[src/rtl/display_pkg.sv]
// Shared display-domain definitions: Midas power-sequencer states and
// default panel timing for a 40 MHz display clock.
package display_pkg;

    typedef enum logic [3:0] {
        ST_OFF         = 4'd0,
        ST_EN_WAIT     = 4'd1,
        ST_BLANK_UP    = 4'd2,
        ST_BL_ON_WAIT  = 4'd3,
        ST_ON          = 4'd4,
        ST_BL_OFF_WAIT = 4'd5,
        ST_BLANK_DN    = 4'd6,
        ST_OFF_HOLD    = 4'd7,
        ST_FAULT       = 4'd8
    } pwr_state_t;

    localparam int unsigned DEF_T_EN_CYCLES      = 4000;
    localparam int unsigned DEF_BLANK_FRAMES     = 2;
    localparam int unsigned DEF_T_BL_ON_CYCLES   = 400000;
    localparam int unsigned DEF_T_BL_OFF_CYCLES  = 400000;
    localparam int unsigned DEF_T_OFF_MIN_CYCLES = 4000000;
    localparam bit          DEF_VSYNC_ACTIVE_LOW = 1'b1;
    localparam int unsigned DEF_CNT_W            = 26;

    // A requested length of zero behaves as one.
    function automatic int unsigned at_least_one(input int unsigned n);
        return (n == 0) ? 1 : n;
    endfunction

endpackage

[src/rtl/midas_power_sequencer_edge_detect.sv]
// Registered active-edge detector for vsync-style strobes; the pulse lags
// the input edge by one clock and honours the configured polarity.
module edge_detect #(
    parameter bit ACTIVE_LOW = 1'b1
) (
    input  logic clk,
    input  logic reset,
    input  logic sig_in,
    output logic pulse
);

    logic sig_q;

    always_ff @(posedge clk) begin
        if (reset) begin
            sig_q <= ACTIVE_LOW;
            pulse <= 1'b0;
        end else begin
            sig_q <= sig_in;
            pulse <= (sig_in ^ ACTIVE_LOW) & ~(sig_q ^ ACTIVE_LOW);
        end
    end

endmodule

[src/rtl/midas_power_sequencer.sv]
// Midas RGB panel power sequencer: orders disp_en, video_en and backlight_en.
// Define MIDAS_PWR_WATCHDOG_EN to add the missing-vsync watchdog and FAULT state.
module midas_power_sequencer
    import display_pkg::*;
#(
    parameter int unsigned T_EN_CYCLES      = DEF_T_EN_CYCLES,
    parameter int unsigned BLANK_FRAMES     = DEF_BLANK_FRAMES,
    parameter int unsigned T_BL_ON_CYCLES   = DEF_T_BL_ON_CYCLES,
    parameter int unsigned T_BL_OFF_CYCLES  = DEF_T_BL_OFF_CYCLES,
    parameter int unsigned T_OFF_MIN_CYCLES = DEF_T_OFF_MIN_CYCLES,
    parameter bit          VSYNC_ACTIVE_LOW = DEF_VSYNC_ACTIVE_LOW,
    parameter int unsigned CNT_W            = DEF_CNT_W
) (
    input  logic       clk_display,
    input  logic       reset,
    input  logic       cmd_valid,
    output logic       cmd_ready,
    input  logic       cmd_on,
    input  logic       vsync_in,
    output logic       disp_en,
    output logic       video_en,
    output logic       backlight_en,
    output logic       panel_on,
    output logic [3:0] state_o,
    output logic       fault
);

    localparam int unsigned EN_N = at_least_one(T_EN_CYCLES);
    localparam logic [CNT_W-1:0] EN_LAST     = CNT_W'(EN_N - 1);
    localparam logic [CNT_W-1:0] FR_LAST     = CNT_W'(at_least_one(BLANK_FRAMES) - 1);
    localparam logic [CNT_W-1:0] BL_ON_LAST  = CNT_W'(at_least_one(T_BL_ON_CYCLES) - 1);
    localparam logic [CNT_W-1:0] BL_OFF_END  = CNT_W'(at_least_one(T_BL_OFF_CYCLES));
    localparam logic [CNT_W-1:0] OFF_LAST    = CNT_W'(at_least_one(T_OFF_MIN_CYCLES) - 1);

    pwr_state_t       state, state_next;
    logic [CNT_W-1:0] cnt, cnt_next;
    logic             tick;
    logic             accept;
    logic             recover;
    logic             cmd_ready_n, disp_en_n, video_en_n, backlight_en_n;

    edge_detect #(
        .ACTIVE_LOW(VSYNC_ACTIVE_LOW)
    ) u_vsync_edge (
        .clk    (clk_display),
        .reset  (reset),
        .sig_in (vsync_in),
        .pulse  (tick)
    );

`ifdef MIDAS_PWR_WATCHDOG_EN
    localparam int unsigned WD_LIMIT = 4 * EN_N * 256;
    localparam int unsigned WD_W     = $clog2(WD_LIMIT);
    localparam logic [WD_W-1:0] WD_LAST = WD_W'(WD_LIMIT - 1);

    logic [WD_W-1:0] wd_cnt, wd_next;
    logic            wd_watch;
    logic            fault_n;
`endif

    assign accept  = cmd_valid & cmd_ready;
    assign state_o = state;

    always_comb begin
        state_next = state;
        cnt_next   = cnt;
        recover    = 1'b0;
`ifdef MIDAS_PWR_WATCHDOG_EN
        wd_watch   = 1'b0;
        wd_next    = '0;
`endif
        case (state)
            ST_OFF: begin
                if (accept && cmd_on) state_next = ST_EN_WAIT;
            end
            ST_EN_WAIT: begin
                if (cnt == EN_LAST) state_next = ST_BLANK_UP;
                else                cnt_next   = cnt + CNT_W'(1);
            end
            ST_BLANK_UP: begin
`ifdef MIDAS_PWR_WATCHDOG_EN
                wd_watch = 1'b1;
`endif
                if (tick) begin
                    if (cnt == FR_LAST) state_next = ST_BL_ON_WAIT;
                    else                cnt_next   = cnt + CNT_W'(1);
                end
            end
            ST_BL_ON_WAIT: begin
                if (cnt == BL_ON_LAST) state_next = ST_ON;
                else                   cnt_next   = cnt + CNT_W'(1);
            end
            ST_ON: begin
                if (accept && !cmd_on) state_next = ST_BL_OFF_WAIT;
            end
            // Counter parks at the full delay; only then is a frame tick honoured.
            ST_BL_OFF_WAIT: begin
                if (cnt != BL_OFF_END) begin
                    cnt_next = cnt + CNT_W'(1);
                end else begin
`ifdef MIDAS_PWR_WATCHDOG_EN
                    wd_watch = 1'b1;
`endif
                    if (tick) state_next = ST_BLANK_DN;
                end
            end
            ST_BLANK_DN: begin
`ifdef MIDAS_PWR_WATCHDOG_EN
                wd_watch = 1'b1;
`endif
                if (tick) begin
                    if (cnt == FR_LAST) state_next = ST_OFF_HOLD;
                    else                cnt_next   = cnt + CNT_W'(1);
                end
            end
            ST_OFF_HOLD: begin
                if (cnt == OFF_LAST) state_next = ST_OFF;
                else                 cnt_next   = cnt + CNT_W'(1);
            end
`ifdef MIDAS_PWR_WATCHDOG_EN
            ST_FAULT: begin
                if (accept && !cmd_on) state_next = ST_OFF_HOLD;
            end
`endif
            default: begin
                state_next = ST_OFF;
                recover    = 1'b1;
            end
        endcase

`ifdef MIDAS_PWR_WATCHDOG_EN
        if (wd_watch && !tick) begin
            if (wd_cnt == WD_LAST) state_next = ST_FAULT;
            else                   wd_next    = wd_cnt + WD_W'(1);
        end
`endif

        if (state_next != state) begin
            cnt_next = '0;
`ifdef MIDAS_PWR_WATCHDOG_EN
            wd_next  = '0;
`endif
        end

        // Outputs are decoded from the next state so they register in step with it.
        disp_en_n      = !recover && (state_next inside {ST_EN_WAIT, ST_BLANK_UP, ST_BL_ON_WAIT,
                                                         ST_ON, ST_BL_OFF_WAIT, ST_BLANK_DN});
        video_en_n     = !recover && (state_next inside {ST_BL_ON_WAIT, ST_ON, ST_BL_OFF_WAIT});
        backlight_en_n = !recover && (state_next == ST_ON);
`ifdef MIDAS_PWR_WATCHDOG_EN
        cmd_ready_n    = !recover && (state_next inside {ST_OFF, ST_ON, ST_FAULT});
        fault_n        = !recover && (state_next == ST_FAULT);
`else
        cmd_ready_n    = !recover && (state_next inside {ST_OFF, ST_ON});
`endif
    end

    always_ff @(posedge clk_display) begin
        if (reset) begin
            state        <= ST_OFF;
            cnt          <= '0;
            cmd_ready    <= 1'b0;
            disp_en      <= 1'b0;
            video_en     <= 1'b0;
            backlight_en <= 1'b0;
            panel_on     <= 1'b0;
`ifdef MIDAS_PWR_WATCHDOG_EN
            wd_cnt       <= '0;
            fault        <= 1'b0;
`endif
        end else begin
            state        <= state_next;
            cnt          <= cnt_next;
            cmd_ready    <= cmd_ready_n;
            disp_en      <= disp_en_n;
            video_en     <= video_en_n;
            backlight_en <= backlight_en_n;
            panel_on     <= backlight_en_n;
`ifdef MIDAS_PWR_WATCHDOG_EN
            wd_cnt       <= wd_next;
            fault        <= fault_n;
`endif
        end
    end

`ifndef MIDAS_PWR_WATCHDOG_EN
    assign fault = 1'b0;
`endif

endmodule

[config.mk]
export PLATFORM = ihp-sg13g2
export DESIGN_NAME = midas_power_sequencer
export DESIGN_NICKNAME = d
export VERILOG_FILES = /design/src/rtl/display_pkg.sv /design/src/rtl/midas_power_sequencer_edge_detect.sv /design/src/rtl/midas_power_sequencer.sv
export SDC_FILE = /design/constraint.sdc
export NUM_CORES = 1
export LEC_CHECK = 0
export ABC_AREA = 1
export BUFFER_PORTS_ARGS = -buffer_cell sg13g2_buf_2
export CORE_MARGIN = 35
export CORE_UTILIZATION = 55
export DETAILED_ROUTE_END_ITERATION = 12
export PLACE_DENSITY = 0.75
export RECOVER_POWER = 100
export SYNTH_ARGS = -nofsm -noshare
export SYNTH_HDL_FRONTEND = slang
export SYNTH_SLANG_ARGS = --single-unit
[constraint.sdc]
create_clock -name clk_display -period 3.1 [get_ports clk_display]
set_input_delay 0.155 -clock clk_display [delete_from_list [all_inputs] [get_ports clk_display]]
set_output_delay 0.155 -clock clk_display [all_outputs]
set_load 0.01 [all_outputs]
=== Word-level counts from Yosys, hierarchy flattened ===
Cells that the tools add are included.

* Memories: 0
* Register bits after elaboration: 36
* Output and inout bits: 10
* Memory bits (read-only): 0
* Bits of input ports: 5
* Bits in latches: 0
* Logic and storage cells: 73
* Memory bits (writable): 0

* Order comparisons: 0
* Shift operators: 0
* Mux-type cells: 19
* Equality and inequality tests: 25
* Bitwise operators: 3
* Divide/modulo/power cells: 0
* Add/sub/neg operators: 1
* Multipliers: 0
* Reductions and logical operators: 17

{| class="wikitable"
|+ Operators by type and width
! cell !! number
|-
| 26-bit two-way mux || 6
|-
| 26-bit case mux with 5 select lines || 1
|-
| 4-bit two-way mux || 11
|-
| 4-bit case mux with 8 select lines || 1
|-
| 4-bit by 3-bit == test with 1-bit output (second input constant) || 7
|-
| 26-bit by 1-bit adder with 26-bit output (second input constant) || 1
|-
| 26-bit by 1-bit == test with 1-bit output (second input constant) || 1
|-
| 26-bit by 12-bit == test with 1-bit output (second input constant) || 1
|-
| 26-bit by 19-bit == test with 1-bit output (second input constant) || 1
|-
| 26-bit by 22-bit == test with 1-bit output (second input constant) || 1
|-
| 26-bit by 19-bit inequality test with 1-bit output (second input constant) || 1
|-
| 4-bit by 2-bit == test with 1-bit output (second input constant) || 4
|-
| 2-bit inequality test (second input constant) || 5
|-
| 4-bit by 1-bit == test with 1-bit output (second input constant) || 2
|-
| 4-bit zero test || 2
|-
| 8-bit OR reduction || 1
|-
| 7-bit AND reduction || 1
|-
| 1-bit logical AND || 6
|-
| 6-bit nonzero test || 1
|-
| 5-bit nonzero test || 1
|-
| 4-bit inequality test || 1
|-
| 2-bit OR reduction || 2
|-
| 3-bit nonzero test || 1
|-
| 1-bit AND || 2
|-
| other kinds (4) || 4
|}

=== Depth between registers and ports, before layout ===
Gate-level depths: netlist of the first run.

* Depth in word-level cells: 7
* Mapped depth: 15
* Mapped depth without buffers: 15

=== By module ===
A second synthesis of the first run with hierarchy kept.

* Cell total of the unflattened synthesis: 328
* Area total of the unflattened synthesis: 4151.3 um^2

{| class="wikitable"
|+ Modules (own cells, without submodules)
! module !! sequential area each (um^2) !! area each (um^2) !! cells an instance !! times used
|-
| midas_power_sequencer || 1616.6 || 4015.3 || 322 || 1
|-
| edge_detect || 98.0 || 136.1 || 6 || 1
|}

=== Worst setup path after synthesis of the first run ===
Ideal clock, no wire load.

* Kind: register to register
* Start point: register cnt[12]
* End point: register cnt[17]
* Stages on the path, launching flop included: 14
* Path slack: 1760 ps
* Data arrival time: 1215 ps
* Cell sequence: dfrbpq_1 -> nand2_1 -> nor3_1 -> nand2_1 -> nor2b_1 -> nand2b_1 -> nand2_1 -> nand3b_1 -> nor2b_2 -> nand2_2 -> nand2_2 -> nand2b_2 -> buf_8 -> nor3_2

* Cells in the longest elaborated chain, start to end: 6

{| class="wikitable"
|+ RTL lines
! element !! line !! RTL
|-
| from (decl) || midas_power_sequencer.sv:36 || <nowiki>logic [CNT_W-1:0] cnt, cnt_next;</nowiki>
|-
| from (signal assigned) || midas_power_sequencer.sv:173 || <nowiki>cnt <= cnt_next;</nowiki>
|-
| parallel branches: the longest is 6 deep, another holds 26-bit by 1-bit adder with 26-bit output || -- ||
|}

Several ways; the timed one is not identified. The select of a mux whose other input is x is not followed.
A chain may end at the register's enable or synchronous reset.

=== Final worst setup path of the first run ===
* Start point: register cnt[2]
* End point: register cnt[2]

The elaborated chain is that of the path after synthesis.

==> summary.txt, run 1 <==
Pwr
  – Overall power: 867 µW
  – Clock share of power: 0.252
  – LEAKAGE: 0.160 µW
  – Switching share of power: 0.154
  – Pwr dens: 200 nW/µm²
  – Internal power: 733 µW
  – Flop pwr share: 0.711
  – Logic pwr share: 0.038
  – Worst vdd ir: 0.00440 V
  – Sw Pwr: roughly 130 µW

Global routing
  – First-pass GRT wire length: 10900 µm
  – Vias in the first global route: 1984
  – Antenna violations before repair: 0
  – GR Util All Layers: 0.0389
  – GRT overflow: 0
  – Largest net degree at the start of global routing: 9

Detailed routing
  – Iter 0 DRT Violations: 94
  – DR WL/cell: ~18 µm
  – Metal4 wire length: 120 µm
  – Wl on Metal2: 3410 µm
  – Metal3 routed WL: between 3000 and 4000 µm
  – Via count: around 1900
  – Residual DRC: 0
  – Via density: 5.40
  – Antenna Nets Post-Route: 0
  – TritonRoute pass-1 iters: 4
  – Total Wirelength: between 6000 and 7000 µm

Critical path
  – Arrival time worst endpoint: 2.10 ns
  – CP Class: flip-flop to flip-flop
  – Crit end category: flip-flop
  – Crit path launch type: flip-flop
  – Crit path max-delay cell type: nand3_1
  – Critical Path RT: between 3 and 4 ns
  – Worst path max stage delay: 0.23 ns
  – Cells along the critical path: nand3_1 > nor2_1 > nand3_1 > o21ai_1 > nand2_1 > nor2_1 > nand2_1 > nand2_2 > nand2b_1 > buf_1 > nor3_1
  – Critical Path Fanout Max: 8

Synth
  – Post-synth cell types: 27
  – Mapped Cells: between 200 and 300
  – Syn Area/Cell: 13.4 µm²
  – Cell area after synthesis: 4000 µm²
  – Register area share after synthesis: 0.429
  – Yosys warns: 1
  – Count of state elements after synthesis: 35

Layout
  – Post-route insts no fill: 357
  – ANT cells: 0
  – Layout net count: 359
  – Fillers: roughly 390
  – Area grow syn2layout: 8.39%
  – Layout cell share with drive strength beyond 1: 0.0616
  – Final Util: 0.643

Die
  – Die width: 155 µm
  – Die Span Y: 155 µm
  – Core area: 6740 µm²
  – Tap cells: 0
  – I/O pin count: 15
  – Row Count: 21
  – Initial core utilization: 0.593
  – Die ar.: between 20000 and 25000 µm²

Placed design
  – DP Wirelength: 5260 µm
  – Placed Cells: 343
  – RePlAce Congestion: 0.485
  – I/O Buffers: 12

STA
  – Worst Tran Pin Value: 0.278 ns
  – Setup-failing EPs final: 0
  – Final min period: 2.02 ns
  – Skew final: ~0.0067 ns
  – Worst slew margin: 0.889
  – Final Max Tran Viols: 0
  – Setup TNS: 0 ns
  – Max-fanout violation count: 0
  – Smallest hold slack: 0.0884 ns
  – Final Hold Fails: 0
  – RSZ-0062 raised after global routing: no
  – Period utilization: 0.651
  – Fmax: 0.495 GHz

CTS
  – PostCTS Resize Cnt: 0
  – H-tree depth: 3
  – Hold_buf cts: 0
  – Post-CTS Setup Inserts: 0
  – Clk Latency, worst-skew pair: 0.23 ns
  – Clock slew at reported path FFs: 0.04 ns
  – Root Buffer: buf_4
  – CTS tree: built
  – TritonCTS buffer count: 9
  – Sink Count: 35
  – Worst-case clock buffer depth: 2

Hold path
  – Min-delay worst type: input pin to flip-flop

Outcome
  – Outcome: completed

Flow run
  – Max-cap violation count: 0
[through the flow]
stage / area (µm²) / setup WS, ns
finish: 4340 / 1.08
CTS: 4470 / 1.24
detailed placement: 4310 / 1.26
global route: 4340 / 0.805
floorplan: 4250 / 1.76
global placement: 4310 / 1.29
[state kept, by name, summed over array words and instances, names as in the netlist]
name                count
video_en                1
state_o                 3
cmd_ready               1
panel_on                1
u_vsync_edge.pulse      1
disp_en                 1
cnt                    26
u_vsync_edge.sig_q      1
[worst paths after layout]
path         cells past startpoint               start  slack, ns            endpoint
min reg2reg                      1  u_vsync_edge.sig_q       0.27  u_vsync_edge.pulse
max reg2reg                     11              cnt[2]       1.08              cnt[2]
max                             11              cnt[2]       1.08              cnt[2]
min                              2               reset       0.09          state_o[0]
[cell families after synthesis]
group / synth area share
simple gates: 0.446
buf+inv: 0.0639
flops: 0.429
compound gates: 0.0399
xor+xnor: 0.0181
other cells: 0.00363
[layout make-up]
type | count | area (µm²) | share of cell area
Sequential cell | 35 | 1710 | 0.395
Inverter | 32 | 178 | 0.0410
Multi-Input combinational cell | 223 | 1900 | 0.437
Clock inverter | 5 | 27.2 | 0.00628
Clock buffer | 9 | 131 | 0.0301
Timing Repair Buffer | 16 | 122 | 0.0280
Tie cell | 37 | 269 | 0.0619
[power by group through the flow]
| stage | clock (µW) | combinational [µW] | sequential, µW |
|---|---|---|---|
| global placement | 0 | 35.4 | 624 |
| global route | 246 | 38.3 | 616 |
| finish | 218 | 32.6 | 616 |
| CTS | 226 | 35.7 | 616 |
| detailed placement | 0 | 35.6 | 623 |
| floorplan | 0 | 28.7 | 623 |
[synth_stat cells]
library cell  instances  area [µm²]
inv_2                 2        14.5
nor3_2               14         229
nand3b_1              3        38.1
buf_2                 2        18.1
nor3_1               24         218
nand2b_1             10        90.7
a21oi_2               1        14.5
buf_1                 3        21.8
nor2b_1              13         118
nor2b_2               1        12.7
nand3_1              16         145
nor2_2                6        65.3
tiehi                 1        7.26
nand4_1               5        54.4
dfrbpq_1             35        1710
nand2_1              45         327
buf_8                 1        23.6
nand2b_2              1        14.5
inv_1                30         163
nor2_1               59         428
o21ai_1               5        45.4
xnor2_1               2        29.0
buf_4                 1        14.5
nand2_2               4        43.5
tielo                 1        7.26
a21oi_1              11        99.8
xor2_1                3        43.5
[cell usage in the layout (no fill, tap or decap)]
cell | synthesis | routed
nor2b_2 | 1 | 1
xor2_1 | 3 | 3
tielo | 1 | 2
nor3_2 | 14 | 1
buf_2 | 2 | 3
nand4_1 | 5 | 5
nand3b_1 | 3 | 3
inv_1 | 30 | 35
inv_2 | 2 | 2
nor3_1 | 24 | 37
a21oi_1 | 11 | 12
tiehi | 1 | 35
nor2_1 | 59 | 62
nand2_2 | 4 | 3
nor2_2 | 6 | 3
nand3_1 | 16 | 16
nand2b_1 | 10 | 11
xnor2_1 | 2 | 2
nand2_1 | 45 | 46
buf_1 | 3 | 13
buf_4 | 1 | 9
o21ai_1 | 5 | 5
nor2b_1 | 13 | 13
dfrbpq_1 | 35 | 35
[critical path, delay by kind of cell (launching register included)]
family | cells | cell delay, ns
simple gates | 9 | 1.23
flops | 1 | 0.22
compound gates | 1 | 0.21
buf+inv | 1 | 0.21
[metal layers]
layer	track usage	up-vias	share of wire
Metal1	-	1053	-
Metal2	0.0921	853	0.52
Metal3	0.0659	22	0.46
Metal4	0	0	0.018
Metal5	0	-	0
Note: power is estimated with default switching activity, not from simulation.
==> run 2: changes to the inputs <==
--- a/config.mk
+++ b/config.mk
@@ -5,12 +5,12 @@
 export SDC_FILE = /design/constraint.sdc
 export NUM_CORES = 1
 export LEC_CHECK = 0
-export ABC_AREA = 1
+export ABC_AREA = 0
 export BUFFER_PORTS_ARGS = -buffer_cell sg13g2_buf_2
 export CORE_MARGIN = 35
-export CORE_UTILIZATION = 55
+export CORE_UTILIZATION = 54
 export DETAILED_ROUTE_END_ITERATION = 12
-export PLACE_DENSITY = 0.75
+export PLACE_DENSITY = 0.77
 export RECOVER_POWER = 100
 export SYNTH_ARGS = -nofsm -noshare
 export SYNTH_HDL_FRONTEND = slang
==> constraint.sdc (replaced) <==
create_clock -name clk_display -period 1.65 [get_ports clk_display]
set_input_delay 0.0825 -clock clk_display [delete_from_list [all_inputs] [get_ports clk_display]]
set_output_delay 0.0825 -clock clk_display [all_outputs]
set_load 0.01 [all_outputs]
==> summary.txt, run 2 <==
Synth
  – Count of state elements after synthesis: 35
  – Yosys warns: 1
  – Top post-synthesis cells by count: dfrbpq_1, xor2_1, nand4_1
  – Mapped Cells: 229
  – Syn Area/Cell: 16.8 µm²
  – Post-synth cell types: 32
  – Synth area leader: dfrbpq_1
  – Cell area after synthesis: 3860 µm²
  – Register area share after synthesis: 0.445
  – Share of the synthesized area in the top cell type: 0.445
  – Count leader, synth: dfrbpq_1
  – Largest cells by area after synthesis: dfrbpq_1, xor2_1, nand4_1, nor2_2, nand3_1
  – Post-synth top flop: dfrbpq_1

Global routing
  – Largest net degree at the start of global routing: 9
  – Antenna violations before repair: 0
  – Vias in the first global route: 1789
  – Metal2 Usage GRT: 0.0899
  – Gr busiest metal: Metal2
  – GR Util All Layers: 0.0363
  – Metal4 GRT Util: 0
  – First-pass GRT wire length: roughly 10000 µm
  – Metal3 GRT Util: 0.0587
  – GRT overflow: 0

Hold path
  – Hold Crit Start: vsync_in
  – Min-delay worst type: input pin to flip-flop

STA
  – Final Max Tran Viols: 0
  – Setup-failing EPs final: 0
  – Worst slew margin: 0.856
  – Fmax: 0.636 GHz
  – Max-fanout violation count: 0
  – Final min period: 1.57 ns
  – Skew final: 0.00518 ns
  – Worst Tran Pin Value: approximately 0.36 ns
  – Final Hold Fails: 0
  – Setup TNS: 0 ns
  – Period utilization: 0.953

CTS
  – Clk Latency, worst-skew pair: 0.23 ns
  – TritonCTS buffer count: 9
  – Worst-case clock buffer depth: 2
  – Clock slew at reported path FFs: approximately 0.040 ns
  – Sink Count: 35
  – Hold_buf cts: 0
  – Root Buffer: buf_4
  – H-tree depth: 3
  – CTS tree: built

Detailed routing
  – TritonRoute pass-1 iters: 4
  – Residual DRC: 0
  – Antenna Nets Post-Route: 0
  – Via density: roughly 5.7
  – Via count: between 1500 and 2000
  – Iter 0 DRT Violations: 76
  – Total Wirelength: 6460 µm
  – DR WL/cell: 20.3 µm

Pwr
  – LEAKAGE: approximately 0.14 µW
  – Pwr dens: 372 nW/µm²
  – Sw Pwr: 285 µW
  – Clock share of power: 0.236
  – Flop pwr share: 0.688
  – Worst vdd ir: roughly 0.0022 V
  – Switching share of power: 0.167
  – Logic pwr share: 0.076
  – Internal power: 1430 µW

Layout
  – Finished Cell Area: 4600 µm²
  – ANT cells: 0
  – Post-route insts no fill: 318
  – Final Util: 0.690
  – Area grow syn2layout: 19.3%
  – Layout cell share with drive strength beyond 1: 0.211
  – Commonest non-fill, non-tap cells in the layout: buf_1, tiehi, dfrbpq_1
  – Number of flip-flops under the largest register name: 26
  – Most common cell after layout, fill and taps aside: buf_1
  – Most flops, register: cnt
  – Layout net count: 320

Critical path
  – Arrival time worst endpoint: 1.68 ns
  – Worst path most repeated cell: buf_2
  – Reg-to-reg startpoint: cnt[5]
  – CP top delay family: simple AND/OR/NAND/NOR gates
  – Crit path launch type: flip-flop
  – Cells along the critical path: or4_1 > nor4_2 > a21oi_2 > a21oi_1 > and4_1 > o21ai_1 > buf_2 > buf_2 > nor2_2
  – Crit path buf inv count: 2
  – Crit end category: flip-flop
  – Crit path max-delay cell type: or4_1
  – Worst path max stage delay: 0.23 ns
  – Critical Path RT: 1.76 ns
  – CP Class: flip-flop to flip-flop
  – Critical path origin: cnt[5]
  – Critical Path Fanout Max: 5

Die
  – Die ar.: 23900 µm²
  – Core area: 6670 µm²
  – I/O pin count: 15
  – Tap cells: 0
  – Die Span Y: between 150 and 200 µm
  – Row Count: 21
  – Die width: 155 µm
  – Initial core utilization: 0.578

Outcome
  – Outcome: completed

Placed design
  – Placed Cells: 294
  – I/O Buffers: 12
  – RePlAce Congestion: roughly 0.50
  – DP Wirelength: 5050 µm
  – Placed Area: roughly 4300 µm²

Flow run
  – Max-cap violation count: 0
-- run 2: cell count changes after synthesis, moves of 7 or more --
| cell | before | now |
|---|---|---|
| and2_1 | 0 | 9 |
| and4_1 | 0 | 7 |
| inv_1 | 30 | 6 |
| nand2_1 | 45 | 12 |
| nand4_1 | 5 | 21 |
| nor2_1 | 59 | 16 |
| nor2_2 | 6 | 20 |
| nor2b_1 | 13 | 3 |
| nor3_1 | 24 | 2 |
| nor3_2 | 14 | 3 |
| xor2_1 | 3 | 24 |
-- run 2: worst paths after layout --
| path | slack (ns) | end | cells after the start |
|---|---|---|---|
| hold reg to reg | 0.26 | u_vsync_edge.pulse | 2 |
| hold / removal | 0.04 | u_vsync_edge.pulse | 3 |
| setup / recovery | 0.08 | cnt[1] | 9 |
| setup reg to reg | 0.08 | cnt[1] | 9 |
-- run 2: tightest hold or removal path, stage by stage --
cell	delay, ns
buf_2	0.05
or2_1	0.07
nor2_1	0.03
-- run 2: metal layers --
metal	wire [µm]	share of wire
Metal4	264	0.041
Metal5	17	0.0026
Metal3	2790	0.43
Metal2	3380	0.52
-- run 2: repair_timing --
item / 4_1_cts / 5_1_grt
endpoints found under the setup margin: 13 / 23
pin swaps: 1 / 12
endpoints found under the hold margin: 0 / 0
gates resized for setup: 0 / 18
setup buffers: 1 / 9
-- run 2: power groups by stage --
stage | logic (µW) | clock network [µW] | registers [µW]
floorplan | 96.7 | 0 | 1190
global placement | 123 | 0 | 1190
detailed placement | 124 | 0 | 1190
CTS | 125 | 418 | 1180
global route | 143 | 449 | 1180
finish | 130 | 404 | 1180
-- run 2: final cells by class --
| cell class | count | area, µm² |
|---|---|---|
| clock inverter | 5 | 27.2 |
| fill | 352 | 2070 |
| timing repair buffer | 51 | 430 |
| clock buffer | 9 | 131 |
| sequential | 35 | 1730 |
| tie | 37 | 269 |
| inverter | 6 | 32.7 |
| multi-input combinational | 175 | 1980 |
-- run 2: through the flow --
step | hold WS [ns] | power (µW) | setup WS [ns]
final | 0.0409 | 1710 | 0.0775
after global routing | 0.0294 | 1770 | -0.00859
after CTS | 0.0158 | 1720 | 0.0246
after detailed placement | 0.251 | 1310 | 0.00326
after global placement | 0.243 | 1310 | 0.0183
after floorplan | 0.135 | 1280 | 0.192
-- run 2: cells by family (layout without fill, tap and decap cells) --
family | after synthesis | count (layout) | synth area share
AOI/OAI and AO/OA | 16 | 16 | 0.0395
buffers and inverters | 17 | 71 | 0.0513
and+or+nand+nor | 133 | 133 | 0.363
DFF | 35 | 35 | 0.445
other | 2 | 37 | 0.00376
xor gates and xnor gates | 26 | 26 | 0.0979
